$ cat src/rtl/icache_responder_if.sv
// Fetch-side and refill-side signals of the instruction cache responder.
// The slave modport is the cache; the master modport is the fetch stage plus backing memory.
interface icache_responder_if;
  logic [31:0] Instr_address_fIF;
  logic        fetch_valid;
  logic        flush;
  logic [31:0] Instr_2IF;
  logic        hit;
  logic        stall_2IF;
  logic        mem_req;
  logic [31:0] mem_addr;
  logic [31:0] mem_rdata;
  logic        mem_rvalid;

  modport master (
    output Instr_address_fIF, fetch_valid, flush, mem_rdata, mem_rvalid,
    input  Instr_2IF, hit, stall_2IF, mem_req, mem_addr
  );

  modport slave (
    input  Instr_address_fIF, fetch_valid, flush, mem_rdata, mem_rvalid,
    output Instr_2IF, hit, stall_2IF, mem_req, mem_addr
  );
endinterface

$ cat src/rtl/icache_responder.sv
// Direct-mapped instruction cache: combinational hit path, stalling line refill on a miss.
// Define ICACHE_STATS_EN to add the hit_count / miss_count statistics outputs.
module icache_responder #(
  parameter int unsigned LINES          = 16,
  parameter int unsigned WORDS_PER_LINE = 4
) (
  input logic               CLK,
  input logic               RESET,
  icache_responder_if.slave bus
`ifdef ICACHE_STATS_EN
  ,
  output logic [31:0]       hit_count,
  output logic [31:0]       miss_count
`endif
);

  localparam int unsigned CW = $clog2(WORDS_PER_LINE);
  localparam int unsigned IB = $clog2(LINES);
  localparam int unsigned OB = CW + 2;
  localparam int unsigned TW = 32 - OB - IB;

  typedef enum logic [1:0] {StIdle, StReq, StFill, StDone} state_e;

  state_e           state_q, state_d;
  logic [CW-1:0]    cnt_q, cnt_d;
  logic [31:0]      line_q, line_d;
  logic             flushed_q, flushed_d;
  logic             mem_req_q, mem_req_d;
  logic [LINES-1:0] valid_q, valid_d;

  logic [31:0]      data_q [LINES][WORDS_PER_LINE];
  logic [TW-1:0]    tag_q  [LINES];

  logic [CW-1:0]    off;
  logic [IB-1:0]    idx, fill_idx;
  logic [TW-1:0]    tag, fill_tag;
  logic             lookup_hit;
  logic             beat;
  logic             unused_addr_lo;

  assign off            = bus.Instr_address_fIF[OB-1:2];
  assign idx            = bus.Instr_address_fIF[OB+IB-1:OB];
  assign tag            = bus.Instr_address_fIF[31:OB+IB];
  assign fill_idx       = line_q[OB+IB-1:OB];
  assign fill_tag       = line_q[31:OB+IB];
  assign unused_addr_lo = ^bus.Instr_address_fIF[1:0];

  assign lookup_hit = (state_q == StIdle) && bus.fetch_valid && valid_q[idx] &&
                      (tag_q[idx] == tag);
  assign beat       = bus.mem_rvalid && ((state_q == StReq) || (state_q == StFill));

  assign bus.hit       = lookup_hit;
  assign bus.Instr_2IF = lookup_hit ? data_q[idx][off] : 32'h0000_0000;
  // Gated by RESET so the fetch stage sees no stall while reset is held.
  assign bus.stall_2IF = RESET && ((state_q != StIdle) || (bus.fetch_valid && !lookup_hit));
  assign bus.mem_req   = mem_req_q;
  assign bus.mem_addr  = line_q;

  always_comb begin
    state_d   = state_q;
    cnt_d     = cnt_q;
    line_d    = line_q;
    mem_req_d = mem_req_q;
    flushed_d = flushed_q;
    valid_d   = valid_q;

    case (state_q)
      StIdle: begin
        if (bus.fetch_valid && !lookup_hit) begin
          line_d    = {bus.Instr_address_fIF[31:OB], {OB{1'b0}}};
          cnt_d     = '0;
          mem_req_d = 1'b1;
          state_d   = StReq;
        end
      end
      StReq: begin
        if (bus.mem_rvalid) begin
          mem_req_d = 1'b0;
          cnt_d     = cnt_q + 1'b1;
          state_d   = StFill;
        end
      end
      StFill: begin
        if (bus.mem_rvalid) begin
          cnt_d = cnt_q + 1'b1;
          if (cnt_q == CW'(WORDS_PER_LINE - 1)) state_d = StDone;
        end
      end
      StDone:  state_d = StIdle;
      default: state_d = StIdle;
    endcase

    // A flush seen while a refill is in flight must keep that line invalid.
    if (state_q == StDone) begin
      flushed_d = 1'b0;
    end else if (bus.flush && (state_q != StIdle)) begin
      flushed_d = 1'b1;
    end

    if (bus.flush) begin
      valid_d = '0;
    end else if ((state_q == StDone) && !flushed_q) begin
      valid_d[fill_idx] = 1'b1;
    end
  end

  always_ff @(posedge CLK or negedge RESET) begin
    if (!RESET) begin
      state_q   <= StIdle;
      cnt_q     <= '0;
      line_q    <= '0;
      mem_req_q <= 1'b0;
      flushed_q <= 1'b0;
      valid_q   <= '0;
    end else begin
      state_q   <= state_d;
      cnt_q     <= cnt_d;
      line_q    <= line_d;
      mem_req_q <= mem_req_d;
      flushed_q <= flushed_d;
      valid_q   <= valid_d;
    end
  end

  // Storage arrays carry no reset; the valid bits alone qualify their contents.
  always_ff @(posedge CLK) begin
    if (beat) data_q[fill_idx][cnt_q] <= bus.mem_rdata;
    if (state_q == StDone) tag_q[fill_idx] <= fill_tag;
  end

`ifdef ICACHE_STATS_EN
  logic [31:0] hit_cnt_q, hit_cnt_d;
  logic [31:0] miss_cnt_q, miss_cnt_d;

  always_comb begin
    hit_cnt_d  = hit_cnt_q;
    miss_cnt_d = miss_cnt_q;
    if (lookup_hit) hit_cnt_d = hit_cnt_q + 32'd1;
    if ((state_q == StIdle) && (state_d == StReq)) miss_cnt_d = miss_cnt_q + 32'd1;
  end

  always_ff @(posedge CLK or negedge RESET) begin
    if (!RESET) begin
      hit_cnt_q  <= '0;
      miss_cnt_q <= '0;
    end else begin
      hit_cnt_q  <= hit_cnt_d;
      miss_cnt_q <= miss_cnt_d;
    end
  end

  assign hit_count  = hit_cnt_q;
  assign miss_count = miss_cnt_q;
`endif

endmodule

$ cat src/flat_wrapper.sv
// flat-port wrapper written by rule: the top's interface ports become plain ports
module icache_responder_flat 
#(
  parameter int unsigned LINES          = 16,
  parameter int unsigned WORDS_PER_LINE = 4
)
  (CLK, RESET, bus_Instr_address_fIF, bus_fetch_valid, bus_flush, bus_mem_rdata, bus_mem_rvalid, bus_Instr_2IF, bus_hit, bus_stall_2IF, bus_mem_req, bus_mem_addr);
  icache_responder_if bus_i ();
  input logic CLK;
  input logic RESET;
  input wire logic [$bits(bus_i.Instr_address_fIF)-1:0] bus_Instr_address_fIF;
  input wire logic [$bits(bus_i.fetch_valid)-1:0] bus_fetch_valid;
  input wire logic [$bits(bus_i.flush)-1:0] bus_flush;
  input wire logic [$bits(bus_i.mem_rdata)-1:0] bus_mem_rdata;
  input wire logic [$bits(bus_i.mem_rvalid)-1:0] bus_mem_rvalid;
  output wire logic [$bits(bus_i.Instr_2IF)-1:0] bus_Instr_2IF;
  output wire logic [$bits(bus_i.hit)-1:0] bus_hit;
  output wire logic [$bits(bus_i.stall_2IF)-1:0] bus_stall_2IF;
  output wire logic [$bits(bus_i.mem_req)-1:0] bus_mem_req;
  output wire logic [$bits(bus_i.mem_addr)-1:0] bus_mem_addr;
  assign bus_i.Instr_address_fIF = bus_Instr_address_fIF;
  assign bus_i.fetch_valid = bus_fetch_valid;
  assign bus_i.flush = bus_flush;
  assign bus_i.mem_rdata = bus_mem_rdata;
  assign bus_i.mem_rvalid = bus_mem_rvalid;
  assign bus_Instr_2IF = bus_i.Instr_2IF;
  assign bus_hit = bus_i.hit;
  assign bus_stall_2IF = bus_i.stall_2IF;
  assign bus_mem_req = bus_i.mem_req;
  assign bus_mem_addr = bus_i.mem_addr;
  icache_responder #(.LINES(LINES), .WORDS_PER_LINE(WORDS_PER_LINE)) u_core (.CLK(CLK), .RESET(RESET), .bus(bus_i));
endmodule
$ cat config.mk
export PLATFORM = asap7
export DESIGN_NAME = icache_responder_flat
export DESIGN_NICKNAME = d
export VERILOG_FILES = /design/src/rtl/icache_responder_if.sv /design/src/rtl/icache_responder.sv /design/src/flat_wrapper.sv
export SDC_FILE = /design/constraint.sdc
export NUM_CORES = 2
export LEC_CHECK = 0
export ABC_AREA = 1
export BUFFER_PORTS_ARGS = -buffer_cell BUFx4_ASAP7_75t_R
export CORE_MARGIN = 1
export CORE_UTILIZATION = 50
export CORNER = BC
export DETAILED_ROUTE_END_ITERATION = 7
export GPL_TIMING_DRIVEN = 0
export PLACE_DENSITY = 0.78
export RECOVER_POWER = 50
export SYNTH_ARGS = -nofsm -noshare
export SYNTH_HDL_FRONTEND = slang
export SYNTH_SLANG_ARGS = --single-unit
$ cat constraint.sdc
# times in ps, capacitances in fF
create_clock -name CLK -period 550 [get_ports CLK]
set_input_delay 55 -clock CLK [delete_from_list [all_inputs] [get_ports CLK]]
set_output_delay 55 -clock CLK [all_outputs]
set_load 1 [all_outputs]
; ---- After elaboration in Yosys (flattened, before gate mapping)
; Memories as Yosys holds them, arrays and structs flattened.
; Cells that the tools add are included.
[totals]
ramBits = 2432
regBits = 50
out_inout_bits = 67
latchBits = 0
rom_bits = 0
mem_count = 2
[classes]
mux = 29
n_reduce_logical = 25
bitwise_logic = 3
n_shift = 0
mul = 0
eq_ne = 10
add_sub_neg = 1
div_mod_pow = 0
order_cmp = 6
[memory_table]
columns = name, words, word_bits, rd, rd_clocked_by_memory_dff, write_ports, line_no
row1 = u_core.data_q, 16, 128, 1, 0, 1, icache_responder.sv:31  ; logic [31:0] data_q [LINES][WORDS_PER_LINE];
row2 = u_core.tag_q, 16, 24, 1, 0, 1, icache_responder.sv:32  ; logic [TW-1:0] tag_q [LINES];
[ops]
columns = cell, n
row1 = two-way mux 128 bit, 1
row2 = two-way mux 32 bit, 4
row3 = binary-select mux 32 bit (select 2 bit), 1
row4 = demux 32 bit (select 2 bit), 1
row5 = two-way mux 16 bit, 2
row6 = equality test 24 bit, 1
row7 = bitwise OR 16 bit, 1
row8 = two-way mux 2 bit, 6
row9 = logical AND 1 bit, 10
row10 = "< comparator 4 x 5 -> 1 bit, second input constant", 2
row11 = nonzero test 2 bit, 5
row12 = two-way mux 1 bit, 9
row13 = "inequality test 2 bit, second input constant", 4
row14 = one-hot mux 2 bit (4 select lines), 1
row15 = "equality test 2 bit, second input constant", 3
row16 = ">= comparator 3 bit, second input constant", 2
row17 = inverter 2 -> 3 bit, 2
row18 = AND reduction 3 bit, 2
row19 = binary-select mux 1 bit (select 4 bit), 1
row20 = demux 1 bit (select 4 bit), 1
row21 = ">= comparator 4 x 1 -> 1 bit, second input constant", 1
row22 = one-hot mux 2 bit (2 select lines), 1
row23 = AND reduction 4 bit, 1
row24 = "< comparator 3 x 1 -> 1 bit, second input constant", 1
row25 = other kinds (9), 11

; ---- Longest topological paths before layout
[logic_depth]
word_depth = 8
ltp_mapped = 19
depth_no_buf = 17

; ---- Worst setup path after synthesis
; Ideal clock, no wire load.
[synth_path]
path_kind = input to output
from = in bus_Instr_address_fIF[4]
to = out bus_Instr_2IF[31]
arrival_time_ps = 292.4
path_stages = 14
path_slack_ps = 202.6
cell_sequence = BUFx6f -> INVx4 -> BUFx3 -> BUFx4f -> BUFx3 -> BUFx3 -> BUFx2 -> OA21x2 -> OA21x2 -> OAI21x1 -> OA211x2 -> NOR2x1 -> AOI221x1 -> OA21x2
[synth_between]
elab_chain_len = 5
word_cells_on_any_way = 11
[synth_rtl]
columns = item, line_no
row1 = start: declaration, flat_wrapper.sv:11  ; input wire logic [$bits(bus_i.Instr_address_fIF)-1:0] bus_Instr_address_fIF;
row2 = memory (16 x 128 bit) / binary-select mux 1 bit (select 4 bit) (equally long branches), --
row3 = binary-select mux 32 bit (select 2 bit) / two-way mux 1 bit (equally long branches), "icache_responder.sv:53, icache_responder.sv:48"
row4 = two-way mux 32 bit (not written as such) / logical AND 1 bit (equally long branches) (2 in series), "icache_responder.sv:53, icache_responder.sv:48"
row5 = two-way mux 32 bit (*), icache_responder.sv:53  ; assign bus.Instr_2IF = lookup_hit ? data_q[idx][off] : 32'h0000_0000;
row6 = end: declaration, flat_wrapper.sv:16  ; output wire logic [$bits(bus_i.Instr_2IF)-1:0] bus_Instr_2IF;
; Mark *: on every way between the ends. The rest lies on a longest branch, timed or not. The select of a mux whose other input is x is not followed.

; ---- Worst setup path after layout
[layout_path]
from = in bus_Instr_address_fIF[4]
to = out bus_Instr_2IF[19]
; Same word-level chain as after synthesis.

==> impl_metrics.yaml <==
flow_run:
  maxCapViolCount: 0
setup_path:
  reg2reg_depth: 9
  crit_type: "in -> out"
  crit_end: "bus_Instr_2IF[19]"
  cp_max_fo: 10
  rr_startpoint: "u_core.state_q[1]$_DFFE_PN0P_"
  rrSetupSlack_ps: 129
  required_ps: 495
  r2r-end: "u_core.data_q[0][55]$_DFFE_PP_"
  startpoint_type: "primary input"
  critPathLaunch: "bus_Instr_address_fIF[4]"
  crit_arrival_ps: 488
  critPathCaptureType: "output pin"
clock_tree:
  cts_resized: 0
  cts-htree-levels: 4
  clock_sinks: 2482
  cts_made_buffers: 134
  clkTransAtPathRegs_ps: 13
  ctsLongestPathBuffers: 4
  clock_latency_ps: 104
  cts_tree: "built"
  root_buffer: "BUFx16f"
drt:
  drtIter0Drc: 5610
  drc_errors: 0
  antenna_left: 0
  dr.max_layer_used: "M7"
  m4_length_mm: 21.2
  drt-total-wl_mm: 85.2
  wl_m2_mm: 18.5
  dr_wl_m3_mm: 32.9
  via_per_inst: 10.8
  num_vias: 155185
  firstDrtPassIters: 6
  wire_per_inst_microns: 5.91
logic_synthesis:
  netlist_area_sq_um: 1670
  synth_top_area_share_pct: 42.4
  netlist_instances: 13241
  synth_top_area_cell: "DFFHQNx1"
  ys_seq_area_share_pct: 43.5
  synth_area_per_cell_sq_um: 0.126
  synth_warnings: 1
  yosys_register_bits: 2482
  synth.area.top_cells: "DFFHQNx1 (42%), AO21x1 (23%), NOR2x1 (11%)"
  synth_cell_types: 37
placement:
  gp_congestion: 0.867
  placed_area_sq_um: 1700
  hpwlAfterDp_mm: 58.9
  numPortBuffers: 91
  dp_cells: 14028
run_status:
  status: "finished, final reports clean"
pwr:
  p_leak_nw: 1080
  p_clk_share_pct: 24.2
  switching_share_pct: 30.4
  p_per_area_nw_per_um2: 15200
  peakVddDrop_v: 0.00549
  comb_power_share_pct: 28.6
  seqPwrFrac_pct: 47.1
  power.internal_mw: 18.9
  p_switching_mw: 8.24
global_routing:
  grt_pass1_vias: 116541
  grt_max_degree: 51
  grt_pass1_wl_mm: 105
  overflow: 0
  grt_usage_pct: 26.8
timing:
  tightestPinTransition_ps: 254
  hold-worst-slack_ps: 12.5
  setup_viol: 0
  period_minus_slack_ps: 543
  rsz0062_at_grt: "no"
  hold_violations: 0
  slew_headroom_pct: 20.6
  finClkSkew_ps: 10.3
  finalSetupTns_ps: 0
  period_share_pct: 98.8
  fmax_ghz: 1.84
  drv_slew: 0
final_layout:
  area_growth_pct: 6.98
  diodes: 0
  drive_above_1_share_pct: 20.1
  final_area_sq_um: 1790
  final_cells: 14419
  finalNetCount: 13742
die:
  rows: 214
  dieArea_sq_um: 3580
  chipWidth_microns: 59.9
  die_y_microns: 59.9
  initial_core_util_pct: 50.1
  io-pin-count: 136
  core_area_sq_um: 3340
worst_hold_path:
  worst_hold_path_type: "in -> reg"
-- worst min path at each step --
stage,slack [ps],to,depth (start not counted),startpoint
floorplan,37,u_core.flushed_q$_DFFE_PN0P_,1,u_core.flushed_q$_DFFE_PN0P_
global placement,38,u_core.flushed_q$_DFFE_PN0P_,1,u_core.flushed_q$_DFFE_PN0P_
detailed placement,39,u_core.flushed_q$_DFFE_PN0P_,1,u_core.flushed_q$_DFFE_PN0P_
CTS,0.3,u_core.data_q[3][86]$_DFFE_PP_,5,bus_mem_rdata[22]
global route,10,u_core.data_q[3][84]$_DFFE_PP_,5,bus_mem_rdata[20]
finish,13,u_core.data_q[0][42]$_DFFE_PP_,4,bus_mem_rdata[10]
-- cell usage after synthesis (all sizes together) --
master	count
XNOR2	1
OR3	8
AO21	4464
INV	339
BUF	1314
DFFHQN	2432
NOR2	2096
NAND3	25
TIELO	1
NAND2	892
NOR3	6
OAI21	252
XOR2	1
OA21	792
AO32	17
OAI22	2
OA22	5
AOI211	31
OR2	11
AO221	2
AOI221	2
OA211	16
AND2	118
TIEHI	1
AOI21	305
AND3	58
DFFASRHQN	50
-- metrics by stage --
step                      setup slack [ps]  power (mW)  utilization, %
after floorplan                        203        19.1               -
after global placement              -0.830        20.3            51.0
after detailed placement             -2.20        20.4            51.0
after CTS                             37.9        26.7            53.6
after global routing                  16.0        27.3            53.6
final                                 6.71        27.2            53.6
-- timing repair --
action	CTS	global route
setup endpoints to repair	1	0
setup buffers	0	0
hold buffers	154	0
endpoints found under the hold margin	559	0
-- registers in the layout, summed over array words and instances, names as in the netlist --
signal / count
u_core.bus.mem_addr: 28
u_core.bus.mem_req: 1
u_core.cnt_q: 2
u_core.data_q: 2048
u_core.flushed_q: 1
u_core.state_q: 2
u_core.tag_q: 384
u_core.valid_q: 16
-- worst max-delay path: stages --
cell     delay [ps]
BUFx6f           13
INVx4            13
BUFx3            28
BUFx4f           32
BUFx3            31
BUFx2            42
BUFx2            48
BUFx2            53
AO21x1           26
AND3x1           26
OA22x2           19
AO21x1           14
AOI21x1          16
BUFx4            28
-- cells by family after synthesis --
family	count (synthesis)	share of synthesized area (%)
simple gates	3214	16.9
flops	2482	43.5
compound gates	5888	32.7
buf+inv	1653	6.84
xor+xnor	2	0.0192
other cells	2	0.00522
-- layout make-up --
cell class / count / area, sq um
Fill cell: 16784 / 1550
Multi-Input combinational cell: 9104 / 831
Sequential cell: 2482 / 728
Buffer: 1313 / 99.3
Clock buffer: 199 / 69.9
Timing Repair Buffer: 245 / 20.5
Tap cell: 644 / 18.8
Inverter: 339 / 14.9
Clock inverter: 39 / 5.86
Tie cell: 54 / 2.36
-- routing by layer --
metal	global-route usage, %	vias up
M4	22.6	7082
M5	19.0	1517
M2	47.1	77594
M3	45.5	23790
M7	0.406	-
M1	-	45059
M6	0.789	143
-- placed cells by master, fill, tap and decap left out, types with 17 or more instances in the layout --
master       count
AND2x2         118
AND3x1          58
AO21x1        4443
AO21x2          21
AO32x1          17
AOI211x1        31
AOI21x1        305
BUFx12          21
BUFx16f         17
BUFx2         1372
BUFx24         129
BUFx3           66
BUFx4           94
BUFx4f          32
DFFASRHQNx1     50
DFFHQNx1      2432
INVx1          336
NAND2x1        891
NAND3x1         25
NOR2x1        2096
OA21x2         792
OAI21x1        252
TIEHIx1         50
-- power by group through the flow --
| stage | clock network (mW) | logic (mW) | registers (mW) |
|---|---|---|---|
| finish | 6.58 | 7.78 | 12.8 |
| global route | 6.58 | 7.83 | 12.9 |
| CTS | 6.40 | 7.51 | 12.8 |
| detailed placement | 0 | 7.42 | 13.0 |
| global placement | 0 | 7.35 | 13.0 |
| floorplan | 0 | 6.33 | 12.7 |
No activity file was read; power rests on OpenSTA's default activity.
